===== src/rtl/pipeline_hazard_ctrl_if.sv =====
// rtl/pipeline_hazard_ctrl_if.sv - latch-chain control bundle between hazard controller and pipeline
//
// Purpose: carries the pipeline-register instructions and X-stage events into the
// hazard controller, and its enables, clears, state and counters back out.
// Signals:
//   fd_ir, dx_ir         instructions held in the F/D and D/X latches
//   x_mispredict         X stage resolved a branch/jump against the taken guess
//   md_start, md_rdy     mult/div issue this cycle / result valid pulse
//   pc_en, fd_en, dx_en  register/latch write enables
//   fd_clr, dx_clr,      latch clears (insert nop / bubble)
//   xm_clr
//   busy_state           registered controller state (00 RUN, 01 MD_WAIT, 10 FLUSH)
//   stall_cycles         saturating count of cycles with pc_en low
//   flush_events         saturating count of accepted mispredicts
// master: the hazard controller. slave: the pipeline latch chain.
interface pipeline_hazard_ctrl_if;
  logic [31:0] fd_ir;
  logic [31:0] dx_ir;
  logic        x_mispredict;
  logic        md_start;
  logic        md_rdy;
  logic        pc_en;
  logic        fd_en;
  logic        fd_clr;
  logic        dx_en;
  logic        dx_clr;
  logic        xm_clr;
  logic [1:0]  busy_state;
  logic [31:0] stall_cycles;
  logic [15:0] flush_events;

  modport master (
    input  fd_ir, dx_ir, x_mispredict, md_start, md_rdy,
    output pc_en, fd_en, fd_clr, dx_en, dx_clr, xm_clr,
    output busy_state, stall_cycles, flush_events
  );

  modport slave (
    output fd_ir, dx_ir, x_mispredict, md_start, md_rdy,
    input  pc_en, fd_en, fd_clr, dx_en, dx_clr, xm_clr,
    input  busy_state, stall_cycles, flush_events
  );
endinterface


===== src/rtl/pipeline_hazard_ctrl.sv =====
// rtl/pipeline_hazard_ctrl.sv - load-use / mult-div stall and mispredict flush sequencer
//
// Purpose: drives the PC enable and the F/D, D/X, X/M latch enables/clears each cycle,
// inserting one-cycle load-use stalls, mult/div wait stalls and mispredict flushes,
// and keeps saturating stall-cycle and flush-event counters.
// Ports:
//   clk    rising-edge clock
//   reset  synchronous, active-high
//   bus    pipeline_hazard_ctrl_if.master (instructions/events in, controls/status out)
module pipeline_hazard_ctrl #(
  parameter int          FLUSH_CYCLES = 1,
  parameter logic [4:0]  LW_OP        = 5'b01000,
  parameter logic [4:0]  SW_OP        = 5'b00111,
  parameter logic [4:0]  BNE_OP       = 5'b00010,
  parameter logic [4:0]  BLT_OP       = 5'b00110,
  parameter logic [4:0]  JR_OP        = 5'b00100
) (
  input  logic                    clk,
  input  logic                    reset,
  pipeline_hazard_ctrl_if.master  bus
);

  localparam int CW = $clog2(FLUSH_CYCLES + 1);

  typedef enum logic [1:0] {
    RUN     = 2'b00,
    MD_WAIT = 2'b01,
    FLUSH   = 2'b10
  } state_e;

  state_e        state_q, state_d;
  logic [CW-1:0] cnt_q, cnt_d;
  logic [31:0]   stall_q, stall_d;
  logic [15:0]   flush_q, flush_d;

  logic pc_en, fd_en, fd_clr, dx_en, dx_clr, xm_clr;

  logic [4:0] fd_op, fd_rd, fd_rs, fd_rt, dx_op, dx_rd;
  logic       fd_rd_src, load_use;
  logic       unused_bits;

  assign fd_op = bus.fd_ir[31:27];
  assign fd_rd = bus.fd_ir[26:22];
  assign fd_rs = bus.fd_ir[21:17];
  assign fd_rt = bus.fd_ir[16:12];
  assign dx_op = bus.dx_ir[31:27];
  assign dx_rd = bus.dx_ir[26:22];
  assign unused_bits = ^{bus.fd_ir[11:0], bus.dx_ir[21:0]};

  // Stores and rd-reading branches/jumps use rd as a source operand.
  assign fd_rd_src = (fd_op == SW_OP) || (fd_op == BNE_OP) ||
                     (fd_op == BLT_OP) || (fd_op == JR_OP);

  assign load_use = (dx_op == LW_OP) && (dx_rd != 5'd0) &&
                    ((dx_rd == fd_rs) || (dx_rd == fd_rt) ||
                     (fd_rd_src && (dx_rd == fd_rd)));

  always_comb begin
    state_d = state_q;
    cnt_d   = cnt_q;
    stall_d = stall_q;
    flush_d = flush_q;
    pc_en   = 1'b1;
    fd_en   = 1'b1;
    fd_clr  = 1'b0;
    dx_en   = 1'b1;
    dx_clr  = 1'b0;
    xm_clr  = 1'b0;

    case (state_q)
      RUN: begin
        if (bus.x_mispredict) begin
          // PC loads the corrected target while the wrong-path F/D and D/X are squashed.
          fd_clr = 1'b1;
          dx_clr = 1'b1;
          if (flush_q != 16'hFFFF) flush_d = flush_q + 16'd1;
          if (FLUSH_CYCLES > 1) begin
            state_d = FLUSH;
            cnt_d   = CW'(FLUSH_CYCLES - 1);
          end
        end else if (bus.md_start) begin
          // Normal advance lets the unit capture its operands; md_rdy is ignored here.
          state_d = MD_WAIT;
        end else if (load_use) begin
          // Hold F/D and PC, send a bubble into D/X.
          pc_en  = 1'b0;
          fd_en  = 1'b0;
          dx_clr = 1'b1;
        end
      end
      MD_WAIT: begin
        if (bus.md_rdy) begin
          state_d = RUN;
        end else begin
          pc_en  = 1'b0;
          fd_en  = 1'b0;
          dx_en  = 1'b0;
          xm_clr = 1'b1;
        end
      end
      FLUSH: begin
        fd_clr = 1'b1;
        dx_clr = 1'b1;
        if (cnt_q <= CW'(1)) begin
          state_d = RUN;
          cnt_d   = '0;
        end else begin
          cnt_d = cnt_q - CW'(1);
        end
      end
      default: state_d = RUN;
    endcase

    if (!pc_en && (stall_q != 32'hFFFF_FFFF)) stall_d = stall_q + 32'd1;

    // Reset freezes the chain and clears every latch; the registers reset separately.
    if (reset) begin
      pc_en  = 1'b0;
      fd_en  = 1'b0;
      dx_en  = 1'b0;
      fd_clr = 1'b1;
      dx_clr = 1'b1;
      xm_clr = 1'b1;
    end
  end

  always_ff @(posedge clk) begin
    if (reset) begin
      state_q <= RUN;
      cnt_q   <= '0;
      stall_q <= '0;
      flush_q <= '0;
    end else begin
      state_q <= state_d;
      cnt_q   <= cnt_d;
      stall_q <= stall_d;
      flush_q <= flush_d;
    end
  end

  assign bus.pc_en        = pc_en;
  assign bus.fd_en        = fd_en;
  assign bus.fd_clr       = fd_clr;
  assign bus.dx_en        = dx_en;
  assign bus.dx_clr       = dx_clr;
  assign bus.xm_clr       = xm_clr;
  assign bus.busy_state   = state_q;
  assign bus.stall_cycles = stall_q;
  assign bus.flush_events = flush_q;

endmodule


===== src/flat_wrapper.sv =====
// flat-port wrapper written by rule: the top's interface ports become plain ports
module pipeline_hazard_ctrl_flat 
#(
  parameter int          FLUSH_CYCLES = 1,
  parameter logic [4:0]  LW_OP        = 5'b01000,
  parameter logic [4:0]  SW_OP        = 5'b00111,
  parameter logic [4:0]  BNE_OP       = 5'b00010,
  parameter logic [4:0]  BLT_OP       = 5'b00110,
  parameter logic [4:0]  JR_OP        = 5'b00100
)
  (clk, reset, bus_fd_ir, bus_dx_ir, bus_x_mispredict, bus_md_start, bus_md_rdy, bus_pc_en, bus_fd_en, bus_fd_clr, bus_dx_en, bus_dx_clr, bus_xm_clr, bus_busy_state, bus_stall_cycles, bus_flush_events);
  pipeline_hazard_ctrl_if bus_i ();
  input  logic clk;
  input  logic reset;
  input wire logic [$bits(bus_i.fd_ir)-1:0] bus_fd_ir;
  input wire logic [$bits(bus_i.dx_ir)-1:0] bus_dx_ir;
  input wire logic [$bits(bus_i.x_mispredict)-1:0] bus_x_mispredict;
  input wire logic [$bits(bus_i.md_start)-1:0] bus_md_start;
  input wire logic [$bits(bus_i.md_rdy)-1:0] bus_md_rdy;
  output wire logic [$bits(bus_i.pc_en)-1:0] bus_pc_en;
  output wire logic [$bits(bus_i.fd_en)-1:0] bus_fd_en;
  output wire logic [$bits(bus_i.fd_clr)-1:0] bus_fd_clr;
  output wire logic [$bits(bus_i.dx_en)-1:0] bus_dx_en;
  output wire logic [$bits(bus_i.dx_clr)-1:0] bus_dx_clr;
  output wire logic [$bits(bus_i.xm_clr)-1:0] bus_xm_clr;
  output wire logic [$bits(bus_i.busy_state)-1:0] bus_busy_state;
  output wire logic [$bits(bus_i.stall_cycles)-1:0] bus_stall_cycles;
  output wire logic [$bits(bus_i.flush_events)-1:0] bus_flush_events;
  assign bus_i.fd_ir = bus_fd_ir;
  assign bus_i.dx_ir = bus_dx_ir;
  assign bus_i.x_mispredict = bus_x_mispredict;
  assign bus_i.md_start = bus_md_start;
  assign bus_i.md_rdy = bus_md_rdy;
  assign bus_pc_en = bus_i.pc_en;
  assign bus_fd_en = bus_i.fd_en;
  assign bus_fd_clr = bus_i.fd_clr;
  assign bus_dx_en = bus_i.dx_en;
  assign bus_dx_clr = bus_i.dx_clr;
  assign bus_xm_clr = bus_i.xm_clr;
  assign bus_busy_state = bus_i.busy_state;
  assign bus_stall_cycles = bus_i.stall_cycles;
  assign bus_flush_events = bus_i.flush_events;
  pipeline_hazard_ctrl #(.FLUSH_CYCLES(FLUSH_CYCLES), .LW_OP(LW_OP), .SW_OP(SW_OP), .BNE_OP(BNE_OP), .BLT_OP(BLT_OP), .JR_OP(JR_OP)) u_core (.clk(clk), .reset(reset), .bus(bus_i));
endmodule

===== config.mk =====
export PLATFORM = ihp-sg13g2
export DESIGN_NAME = pipeline_hazard_ctrl_flat
export DESIGN_NICKNAME = d
export VERILOG_FILES = /design/src/rtl/pipeline_hazard_ctrl_if.sv /design/src/rtl/pipeline_hazard_ctrl.sv /design/src/flat_wrapper.sv
export SDC_FILE = /design/constraint.sdc
export NUM_CORES = 1
export LEC_CHECK = 0
export BUFFER_PORTS_ARGS = -buffer_cell sg13g2_buf_2
export CAP_MARGIN = 0
export CORE_UTILIZATION = 40
export DETAILED_ROUTE_END_ITERATION = 10
export PLACE_DENSITY = 0.68
export SYNTH_ARGS = -nofsm -noshare
export SYNTH_HDL_FRONTEND = slang
export SYNTH_SLANG_ARGS = --single-unit

===== constraint.sdc =====
create_clock -name clk -period 4.2 [get_ports clk]
set_input_delay 0.84 -clock clk [delete_from_list [all_inputs] [get_ports clk]]
set_output_delay 0.84 -clock clk [all_outputs]
set_load 0.02 [all_outputs]

* Word-level counts from Yosys, hierarchy flattened
Index checks and enable logic that the tools add are counted.
** Storage, ports and cells
- Register bits after elaboration :: 50
- Word-level logic and storage cells :: 57
** Cells by class
- Equality and inequality tests :: 15
- Mux-type cells :: 23
- Add/subtract/negate cells :: 2
- Reductions and logical operators :: 14
** Operators by type and width (count)
- adder 32 x 1 -> 32 bit (second input constant) :: 1
- inequality test 32 bit (second input constant) :: 1
- adder 16 x 1 -> 16 bit (second input constant) :: 1
- two-way mux 1 bit :: 16
- inequality test 16 bit (second input constant) :: 1
- equality test 5 x 3 -> 1 bit (second input constant) :: 3
- equality test 5 bit :: 3
- two-way mux 2 bit :: 3
- inequality test 2 bit (second input constant) :: 3
- case mux 1 bit (2 select lines) :: 3
- AND reduction 3 bit :: 2
- equality test 5 x 2 -> 1 bit (second input constant) :: 1
- equality test 5 x 4 -> 1 bit (second input constant) :: 1
- logical OR 1 bit :: 5
- nonzero test 5 bit :: 1
- logical AND 1 bit :: 4
- case mux 2 bit (2 select lines) :: 1
- equality test 2 x 1 -> 1 bit (second input constant) :: 1
- equality test 2 bit (second input constant) :: 1
- logical NOT 2 bit :: 1
- logical NOT 1 bit :: 1

* Depth between registers and ports, before layout
Gate-level depths: netlist (run 1).
- Depth in word-level cells :: 13
- Gate-level depth with buffers :: 10
- Gate-level depth less buffers :: 7

* Worst setup path after synthesis (run 1)
No wires, ideal clock.
- Kind :: input-to-output
- Start :: input bus_dx_ir[28]
- End :: output bus_pc_en
- Cell stages on the path :: 6
- Slack :: 1.758 ns
- Arrival time :: 1.602 ns
- Cells stage by stage :: nand2b_1 nor4_1 nand4_1 a21oi_2 nor2_1 buf_1
** On the way
- Word-level cells in the longest chain between the ends :: 8
** Ends and longest elaborated chain
- start: declaration :: line flat_wrapper.sv:16 : input wire logic [$bits(bus_i.dx_ir)-1:0] bus_dx_ir;
- equality test 5 x 4 -> 1 bit :: line pipeline_hazard_ctrl.sv:54 : assign load_use = (dx_op == LW_OP) && (dx_rd != 5'd0) &&
- logical AND 1 bit (2 in a row) :: line pipeline_hazard_ctrl.sv:54
- two-way mux 1 bit (3 in a row)
- case mux 1 bit (2 select lines)
- two-way mux 1 bit
- end: declaration :: line flat_wrapper.sv:20 : output wire logic [$bits(bus_i.pc_en)-1:0] bus_pc_en;
No other way between the ends.

* Worst setup path in the final report (run 1)
- Start :: input bus_dx_ir[28]
- End :: output bus_fd_en
** On the way
- Word-level cells in the longest chain between the ends :: 8
** Ends and longest elaborated chain
- equality test 5 x 4 -> 1 bit :: line pipeline_hazard_ctrl.sv:54
- logical AND 1 bit (2 in a row) :: line pipeline_hazard_ctrl.sv:54
- two-way mux 1 bit :: line pipeline_hazard_ctrl.sv:84 : end else if (load_use) begin
- two-way mux 1 bit :: line pipeline_hazard_ctrl.sv:81 : end else if (bus.md_start) begin
- two-way mux 1 bit :: line pipeline_hazard_ctrl.sv:72 : if (bus.x_mispredict) begin
- case mux 1 bit (2 select lines) :: line pipeline_hazard_ctrl.sv:70 : case (state_q)
- two-way mux 1 bit :: line pipeline_hazard_ctrl.sv:117 : if (reset) begin
- end: declaration :: line flat_wrapper.sv:21 : output wire logic [$bits(bus_i.fd_en)-1:0] bus_fd_en;
No other way between the ends.

==> summary.txt, run 1 <==
Cells and area
  – Layout Cells excl Fill: 482
  – Synthesis-to-finish area growth: 23.4%
  – Multi-input logic area: 2630 sq um
  – Final nets: around 550
  – Sequential Area: approximately 2400 sq um
  – Fraction of layout cells with a size suffix above 1: 0.222
  – ANT cells: 0
  – Final instance area: 6540 sq um
  – # fillers: around 790

STA
  – Final Max Tran Viols: 0
  – Clock Skews: about 3.3 ps
  – Unrepaired setup endpoints after global routing: false
  – Setup TNS: 0 ps
  – Final period util: 0.615
  – Slew @ Worst Pin: ~380 ps
  – Slew headroom: 0.847
  – Tmin final: ~2600 ps
  – Pins over their fanout limit: 0
  – Final setup fails: 0
  – Max Fclk: 0.387 GHz
  – Endpoints failing hold: 0
  – Worst setup margin: between 1500 and 2000 ps

Critical path
  – CP Cell Sequence: buf_2 -> nand2b_1 -> nor4_1 -> nand4_1 -> a21oi_2 -> nor2_1 -> buf_2
  – CP top delay family: simple AND/OR/NAND/NOR gates
  – CP startpoint: bus_dx_ir[28]
  – Buf/Inv on CP: 2
  – Startpoint types: input pin
  – Worst r2r dst: u_core.bus.stall_cycles[2]
  – CP Depth: 7
  – Most frequent cell on the critical path: buf_2
  – Critical Path Fanout Max: 7
  – R2R Path Start: u_core.bus.stall_cycles[1]
  – Reg2Reg Depth: 8
  – Critical path endpoint: bus_fd_en
  – Required @ worst endpoint: ~3400 ps
  – Flop2flop setup slack: roughly 2300 ps
  – CP peak stage delay: roughly 190 ps
  – Data arrival time of the critical path: 1740 ps
  – CP max stage cell: a21oi_2
  – Worst setup path class: in -> out
  – Critical path capture point type: output port

Drt
  – Drt pass-1 iters: 4
  – DRC Markers: 0
  – Final WL: 10400 microns
  – Drt via density: 5.41
  – Initial drt markers: 116
  – Avg WL per Cell: between 20 and 25 microns
  – Post-route ant nets: 0
  – Vias post-DR: approximately 2600

Job
  – Max-Cap Viols: 0

Synthesis
  – Top cells by count, synth: 49 x dfrbpq_1, 45 x nor2_1, 20 x a21oi_1, 20 x xor2_1, 18 x o21ai_1
  – Synth area leaders: dfrbpq_1 45%, nor2_1 6.2%, xor2_1 5.5%, nand4_1 3.5%, a21oi_1 3.4%
  – Post-synthesis sequential area ratio: 0.453
  – Avg Cell Area, Syn: around 16 sq um
  – Ys Warns: 1
  – Cell variety after synth: 38
  – Synth Register Bits: a little under 50
  – Cells after Synth: 332
  – Cell with the most instances after synthesis: dfrbpq_1
  – Netlist Area Pre-Place: 5300 sq um
  – Main synth FF type: dfrbpq_1
  – Synth top area share: 0.453
  – Area leader, netlist: dfrbpq_1

Outcome
  – Status: complete, no violations

Die
  – Starting Density: 0.407
  – Die X: 150 microns
  – Tap cells: 0
  – Row count: 30
  – Core area: approximately 13000 sq um
  – Height of the chip: ~150 microns
  – Boundary Pins: about 130
  – Die area: 22500 sq um

Power and ir drop
  – Tot Pwr: ~880 uW
  – Part of the power in combinational logic: 0.062
  – Switch share: 0.156
  – Switching Power: about 140 uW
  – Flop pwr share: 0.724
  – Total leakage power: 0.423 uW
  – Clock power share: 0.214
  – VDD IR max: 0.00166 V
  – Pwr dens: ~130 nW/um^2
  – Internal power: about 740 uW

Clock network
  – Max Root-Sink Buffers: 2
  – Number of hold buffers added after CTS: 0
  – H-tree lvl count: 3
  – CTS tree: built
  – Cts bufs inserted: 9
  – Clock transition at path regs: 50 ps
  – # resized after CTS: 0
  – Worst skew pair latency: between 200 and 250 ps
  – Post-CTS setup buffers: 0
  – Clock Tree Root: buf_4
  – Number of sinks on the clock net: 49

Place
  – GPL Wtd Cong: just under 0.5
  – Port Buffers: ~90
  – Dpl ws: between 1500 and 2000 ps
  – Placed Cells: between 400 and 500
  – Hpwl dp: about 8500 microns
  – Placed instance area: approximately 6400 sq um

Global routing
  – Total grt overflow: 0
  – Gr usage total: 0.0633
  – Largest net degree at the start of global routing: 9
  – First-pass GRT wire length: 16100 microns
  – Antenna violations before repair: 0
  – Vias in the first global route: between 2000 and 3000

Worst hold path
  – Hold crit path type: reg -> reg
-- cells in the final DEF, fill, tap and decap left out, types with 15 or more instances in the layout --
| cell | netlist | final |
|---|---|---|
| a21oi_1 | 20 | 20 |
| buf_2 | 1 | 89 |
| dfrbpq_1 | 49 | 49 |
| inv_1 | 16 | 23 |
| nand2_1 | 15 | 15 |
| nand3_1 | 15 | 15 |
| nand4_1 | 17 | 17 |
| nor2_1 | 45 | 45 |
| o21ai_1 | 18 | 18 |
| tiehi | 1 | 49 |
| xor2_1 | 20 | 20 |
-- how the worst min path moves through the flow --
stage	from	to	cells past startpoint
floorplan	u_core.bus.flush_events[15]	u_core.bus.flush_events[15]	2
CTS	u_core.bus.flush_events[15]	u_core.bus.flush_events[15]	2
global route	u_core.bus.flush_events[15]	u_core.bus.flush_events[15]	2
global placement	u_core.bus.flush_events[15]	u_core.bus.flush_events[15]	2
finish	u_core.bus.stall_cycles[22]	u_core.bus.stall_cycles[22]	2
detailed placement	u_core.bus.flush_events[15]	u_core.bus.flush_events[15]	2
-- per-layer routing --
metal | track usage | wire, microns | vias up
Metal5 | 0 | 0 | -
Metal4 | 0.000205 | 265 | 0
Metal3 | 0.0917 | 4050 | 49
Metal2 | 0.170 | 6060 | 1125
Metal1 | - | - | 1434
-- registers in the layout, indices dropped and copies added, names as in the netlist --
| register | flops |
|---|---|
| u_core.bus.stall_cycles | 32 |
| u_core.bus.flush_events | 16 |
| u_core.bus.busy_state | 1 |
-- stage by stage --
step | utilization | hold WS (ps)
after floorplan | - | 347
after global placement | 0.490 | 303
after detailed placement | 0.490 | 312
after CTS | 0.503 | 326
after global routing | 0.503 | 347
final | 0.503 | 323
-- layout make-up --
type / count / area share
Clock inverter: 7 / 0.00583
Clock buffer: 9 / 0.0200
Sequential cell: 49 / 0.367
Inverter: 16 / 0.0133
Multi-Input combinational cell: 250 / 0.401
Tie cell: 50 / 0.0555
Timing Repair Buffer: 101 / 0.137
-- logic make-up (layout without fill, tap and decap cells) --
kind of cell | Yosys count | in the layout | share of synthesized area
other | 2 | 50 | 0.00274
XOR/XNOR | 32 | 32 | 0.0876
flip-flops | 49 | 49 | 0.453
buffers and inverters | 31 | 133 | 0.0490
AO/OA/AOI/OAI | 44 | 44 | 0.0804
AND/OR/NAND/NOR | 164 | 164 | 0.293
multiplexers | 10 | 10 | 0.0342
-- worst reg2reg max path, stage delays in order (launching register included) --
cell,delay [ps]
dfrbpq_1,250
and4_1,260
nand4_1,330
nor2_1,220
nand2_2,100
o21ai_1,170
buf_1,230
or3_2,130
a21oi_1,60
-- power by group through the flow --
| stage | Combinational [uW] | Clock (uW) | Sequential, uW |
|---|---|---|---|
| after floorplan | 30.2 | 0 | 644 |
| after global placement | 52.2 | 0 | 643 |
| after detailed placement | 53.4 | 0 | 643 |
| after CTS | 53.6 | 198 | 633 |
| after global routing | 59.7 | 215 | 633 |
| final | 53.9 | 187 | 634 |
Note: power is estimated with default switching activity, not from simulation.
==> run 2: changes to the inputs <==
- PLACE_DENSITY: 0.68 -> 0.7
- clock period: 4.2 -> 2.3 ns (I/O delays scaled with it)
==> run 2 against run 1 <==
  * Sequential share of layout area decreased by 0.12 points
  * Clock power is 89% higher
  * Critical endpoint is now u_core.bus.stall_cycles[2]
  * Flip-flop and latch count stayed put
  * Highest routed layer unchanged
  * Largest cell class unchanged
  * Register-to-register slack lost 1800 ps
==> summary.txt, run 2 (synthesis gave the netlist of run 1 again) <==
STA
  – Final period util: 0.794
  – Final Max Tran Viols: 0
  – Clock Skews: between 2 and 3 ps
  – Final setup fails: 0
  – Unrepaired setup endpoints after global routing: false
  – WHS: roughly 330 ps
  – Tmin final: ~1800 ps
  – Slew headroom: 0.844
  – Max Fclk: 0.548 GHz
  – Slew @ Worst Pin: just under 400 ps
  – Pins over their fanout limit: 0
  – Setup TNS: 0 ps
  – Endpoints failing hold: 0

Drt
  – Initial drt markers: 100
  – Post-route ant nets: 0
  – Wl on Metal2: around 6400 microns
  – DRC Markers: 0
  – Drt pass-1 iters: 6
  – WL Metal3: around 4200 microns
  – Vias post-DR: between 2000 and 3000
  – Metal4 wire length: between 300 and 400 microns
  – Drt via density: roughly 5.6
  – Avg WL per Cell: approximately 23 microns
  – Final WL: about 11000 microns

Place
  – Hpwl dp: 8790 microns
  – Port Buffers: about 90
  – GPL Wtd Cong: around 0.50
  – Placed Cells: ~470

Critical path
  – Critical path endpoint: u_core.bus.stall_cycles[2]
  – Critical Path Fanout Max: 7
  – CP startpoint: u_core.bus.stall_cycles[18]
  – Flop2flop setup slack: 470 ps
  – Data arrival time of the critical path: 1930 ps
  – Reg2Reg Depth: 9
  – Worst r2r dst: u_core.bus.stall_cycles[2]
  – R2R Path Start: u_core.bus.stall_cycles[18]
  – Required @ worst endpoint: roughly 2400 ps
  – Critical path capture point type: flop
  – Startpoint types: flop
  – Worst setup path class: reg -> reg

Clock network
  – Cts bufs inserted: 9
  – Number of hold buffers added after CTS: 0
  – Post-CTS setup buffers: 0
  – CTS tree: built
  – H-tree lvl count: 3
  – Clock transition at path regs: roughly 50 ps
  – # resized after CTS: 0
  – Clock Tree Root: buf_4
  – Worst skew pair latency: ~230 ps
  – Max Root-Sink Buffers: 2
  – Number of sinks on the clock net: 49

Cells and area
  – Largest register FFs: 32
  – Final nets: about 550
  – Fraction of layout cells with a size suffix above 1: 0.221
  – Layout Cells excl Fill: approximately 490
  – Synthesis-to-finish area growth: 23.8%
  – Commonest cells after routing, fill and taps aside: 89 x buf_2, 49 x dfrbpq_1, 49 x tiehi, 45 x nor2_1, 23 x inv_1
  – ANT cells: 0
  – Multi-input logic area: between 2000 and 3000 sq um
  – Most common library cell in the layout ignoring fill and taps: buf_2
  – Sequential Area: 2400 sq um
  – Fin util: 0.504
  – # fillers: 802

Global routing
  – Largest net degree at the start of global routing: 9
  – Gr usage total: 0.0670
  – First-pass GRT wire length: ~17000 microns
  – Antenna violations before repair: 0
  – Vias in the first global route: ~2700
  – Total grt overflow: 0

Die
  – Row count: 30
  – Height of the chip: 150 microns
  – Starting Density: 0.407
  – Boundary Pins: approximately 130
  – Die X: around 150 microns
  – Die area: 22500 sq um
  – Core area: around 13000 sq um
  – Tap cells: 0

Power and ir drop
  – Tot Pwr: roughly 1600 uW
  – Pwr dens: roughly 250 nW/um^2
  – Total leakage power: ~0.42 uW
  – VDD IR max: around 0.0035 V

Outcome
  – Status: complete, no violations

Worst hold path
  – Hold crit path type: reg -> reg

Job
  – Max-Cap Viols: 0
[run 2: changes by cell type in the layout (fill, tap and decap cells not counted)]
cell / previous run / this run
buf_1: 12 / 15
[run 2: worst min path at each step]
stage                                startpoint                          end  depth (start not counted)  slack, ps
finish              u_core.bus.flush_events[15]  u_core.bus.flush_events[15]                          2        330
global route                              reset     u_core.bus.busy_state[0]                          2        360
CTS                  u_core.bus.flush_events[0]   u_core.bus.flush_events[0]                          2        330
detailed placement   u_core.bus.flush_events[0]   u_core.bus.flush_events[0]                          2        320
global placement    u_core.bus.stall_cycles[22]  u_core.bus.stall_cycles[22]                          2        310
floorplan           u_core.bus.flush_events[15]  u_core.bus.flush_events[15]                          2        350
[run 2: power breakdown]
group          internal (uW)  switching, uW  total, uW
logic                   41.5           58.5        100
clock network            154            200        354
registers               1150           3.64       1160
total                   1350            263       1610
[run 2: critical path, cell delays in order, from the launching register on]
cell      delay, ps
dfrbpq_1        250
and4_1          200
nand3_1         290
nor4_2          240
nand2_2         120
o21ai_1         120
buf_1           190
buf_1           130
o21ai_1          70
a21oi_1          80
[run 2: stage by stage]
stage          setup WS [ps]  instance area (sq um)
6_report                 474                   6560
5_1_grt                  300                   6560
4_1_cts                  451                   6560
3_5_place_dp             347                   6390
3_3_place_gp             376                   6390
2_1_floorplan            618                   5650
[run 2: area by class of cell]
| class | instances | share of cell area |
|---|---|---|
| Inverter | 16 | 0.0133 |
| Sequential cell | 49 | 0.366 |
| Clock inverter | 7 | 0.00581 |
| Tie cell | 50 | 0.0553 |
| Clock buffer | 9 | 0.0199 |
| Multi-Input combinational cell | 250 | 0.400 |
| Timing Repair Buffer | 104 | 0.140 |
[run 2: metal layers]
metal	share of wire	GRT usage	up-vias
Metal1	-	-	1447
Metal2	0.59	0.185	1206
Metal3	0.38	0.0934	73
Metal4	0.030	0.000409	0
Metal5	0	0	-
==> run 3: changes to the inputs <==
- ABC_AREA: default -> 1
- PLACE_DENSITY: 0.7 -> 0.71
- clock period: 2.3 -> 1.65 ns (I/O delays scaled with it)
==> run 3 against run 2 <==
  * The run now ends with negative setup slack unresolved
  * Routed wire length rose by 17%
  * Critical endpoint is now u_core.bus.stall_cycles[23]
  * Clock skew increased by 3.3 ps
  * Critical path depth increased by 14
==> summary.txt, run 3 <==
Outcome
  – Status: finished, violations left
  – Failing checks: negative setup slack

Power and ir drop
  – Internal power: 1930 uW
  – Flop pwr share: 0.699
  – Pwr dens: between 200 and 300 nW/um^2
  – Switch share: 0.170
  – Part of the power in combinational logic: 0.090
  – Total leakage power: 0.328 uW
  – Clock power share: 0.211
  – VDD IR max: 0.00790 V
  – Switching Power: 395 uW
  – Tot Pwr: between 2000 and 2500 uW

Global routing
  – First-pass GRT wire length: between 20000 and 25000 microns
  – Antenna violations before repair: 0
  – Total grt overflow: 0
  – Vias in the first global route: about 3200
  – Largest net degree at the start of global routing: 9
  – Gr usage total: 0.0802

STA
  – Unrepaired setup endpoints after global routing: true
  – Slew headroom: 0.901
  – Pins over their fanout limit: 0
  – Max Fclk: between 0.3 and 0.4 GHz
  – Final Max Tran Viols: 0
  – Worst setup margin: -896 ps
  – Slew @ Worst Pin: about 250 ps
  – Final setup fails: 39
  – Tmin final: 2550 ps
  – Final period util: 1.54
  – Endpoints failing hold: 0
  – Clock Skews: approximately 6.1 ps

Cells and area
  – Commonest cells after routing, fill and taps aside: 110 x buf_1, 96 x buf_2, 50 x inv_1, 49 x tiehi, 45 x nand2_1
  – Fraction of layout cells with a size suffix above 1: 0.304
  – Most common library cell in the layout ignoring fill and taps: buf_1
  – ANT cells: 0
  – Final nets: 712
  – Synthesis-to-finish area growth: 51.2%
  – Largest register FFs: 32
  – # fillers: 692

Critical path
  – CP top delay family: simple AND/OR/NAND/NOR gates
  – Critical Path Fanout Max: 3
  – Required @ worst endpoint: roughly 1800 ps
  – CP Cell Sequence: nand2_2 -> nor3_2 -> nand4_1 -> nor3_2 -> nand4_1 -> buf_2 -> nor3_2 -> nand4_1 -> nor3_2 -> nand4_1 -> buf_1 -> buf_1 -> buf_1 -> buf_1 -> buf_1 -> buf_1 -> buf_1 -> buf_1 -> buf_1 -> nor3_1 -> nand2_1 -> nand2_1 -> nor2b_1
  – Startpoint types: flop
  – Buf/Inv on CP: 10
  – Data arrival time of the critical path: between 2000 and 3000 ps
  – Worst setup path class: reg -> reg
  – Most frequent cell on the critical path: buf_1
  – CP max stage cell: dfrbpq_2
  – Critical path capture point type: flop
  – CP peak stage delay: roughly 200 ps

Clock network
  – Number of sinks on the clock net: slightly below 50
  – Cts bufs inserted: 9
  – H-tree lvl count: 3
  – Number of hold buffers added after CTS: 0
  – Worst skew pair latency: about 240 ps
  – Clock transition at path regs: roughly 50 ps
  – Clock Tree Root: buf_4
  – CTS tree: built
  – Max Root-Sink Buffers: 2

Die
  – Starting Density: 0.417
  – Height of the chip: roughly 150 microns
  – Die area: 22200 sq um
  – Core area: ~12000 sq um
  – Tap cells: 0
  – Die X: about 150 microns
  – Boundary Pins: approximately 130
  – Row count: 29

Drt
  – DRC Markers: 0
  – Vias post-DR: between 3000 and 4000
  – Post-route ant nets: 0
  – Final WL: roughly 13000 microns
  – Drt pass-1 iters: 4
  – Initial drt markers: 152
  – Avg WL per Cell: around 20 microns
  – Drt via density: 4.92

Synthesis
  – Main synth FF type: dfrbpq_1
  – Area leader, netlist: dfrbpq_1
  – Cells after Synth: 377
  – Cell variety after synth: 26
  – Avg Cell Area, Syn: roughly 14 sq um
  – Synth top area share: 0.461
  – Synth Register Bits: 49
  – Ys Warns: 1
  – Cell with the most instances after synthesis: nand2_1
  – Top cells by count, synth: 63 x nand2_1, 52 x inv_1, 49 x dfrbpq_1
  – Post-synthesis sequential area ratio: 0.461
  – Synth area leaders: dfrbpq_1 46%, nand2_1 8.8%, nor2_1 6.1%, a21oi_1 6.1%, inv_1 5.4%
  – Netlist Area Pre-Place: 5200 sq um

Place
  – Port Buffers: 89
  – GPL Wtd Cong: about 0.48
  – Hpwl dp: around 9700 microns
  – Dpl ws: -798 ps

Worst hold path
  – Hold crit path type: in -> reg

Job
  – Max-Cap Viols: 0
run 3: cell type report:
type,count,area [sq um],area share
multi-input combinational,258,2570,0.326
sequential,49,2410,0.307
timing repair buffer,223,2040,0.260
tie,50,363,0.0461
inverter,52,314,0.0399
clock buffer,9,131,0.0166
clock inverter,7,38.1,0.00484
run 3: power by group through the flow:
stage / clock network (uW) / registers [uW] / logic, uW
2_1_floorplan: 0 / 1660 / 87.2
3_3_place_gp: 0 / 1650 / 181
3_5_place_dp: 0 / 1650 / 187
4_1_cts: 505 / 1620 / 207
5_1_grt: 558 / 1620 / 232
6_report: 490 / 1620 / 209
run 3: worst paths after layout:
| path | start | endpoint | slack, ps | depth (start not counted) |
|---|---|---|---|---|
| setup / recovery | u_core.bus.stall_cycles[1] | u_core.bus.stall_cycles[23] | -900 | 23 |
| hold reg to reg | u_core.bus.flush_events[15] | u_core.bus.flush_events[15] | 310 | 2 |
| setup reg to reg | u_core.bus.stall_cycles[1] | u_core.bus.stall_cycles[23] | -900 | 23 |
| hold / removal | bus_md_start | u_core.bus.busy_state[0] | 300 | 3 |
run 3: cells by family (layout without fill, tap and decap cells):
kind of cell | after synthesis | after routing | share of synthesized area
other | 2 | 50 | 0.00279
AND/OR/NAND/NOR | 193 | 193 | 0.315
XOR/XNOR | 18 | 18 | 0.0502
AO/OA/AOI/OAI | 47 | 47 | 0.0847
flip-flops | 49 | 49 | 0.461
buffers and inverters | 68 | 291 | 0.0861
run 3: worst min-delay path: stages:
cell and delay [ps]:
buf_2 70, nand3b_1 50, a21oi_1 60
run 3: timing repair:
action                                 in CTS  in global routing
resized for setup                          40                 26
endpoints found under the hold margin       0                  0
pin swaps                                  15                 10
setup endpoints to repair                  39                 48
setup buffers                              43                 10
run 3: layer usage:
layer	global-route usage	vias up	wire, microns
Metal5	0	-	6
Metal4	0.000828	2	501
Metal3	0.106	94	4700
Metal2	0.228	1347	7600
Metal1	-	1742	-
run 3: through the flow:
step | TNS (ps) | cell area [sq um] | cells | hold WS (ps) | util
3_5_place_dp | -24380 | 7100 | 597 | 300 | 0.570
6_report | -27710 | 7870 | 648 | 299 | 0.631
3_3_place_gp | -21440 | 7100 | 597 | 297 | 0.570
2_1_floorplan | -26350 | 5650 | 425 | 324 | -
4_1_cts | -24080 | 7800 | 654 | 294 | 0.626
5_1_grt | -37950 | 7870 | 648 | 293 | 0.631
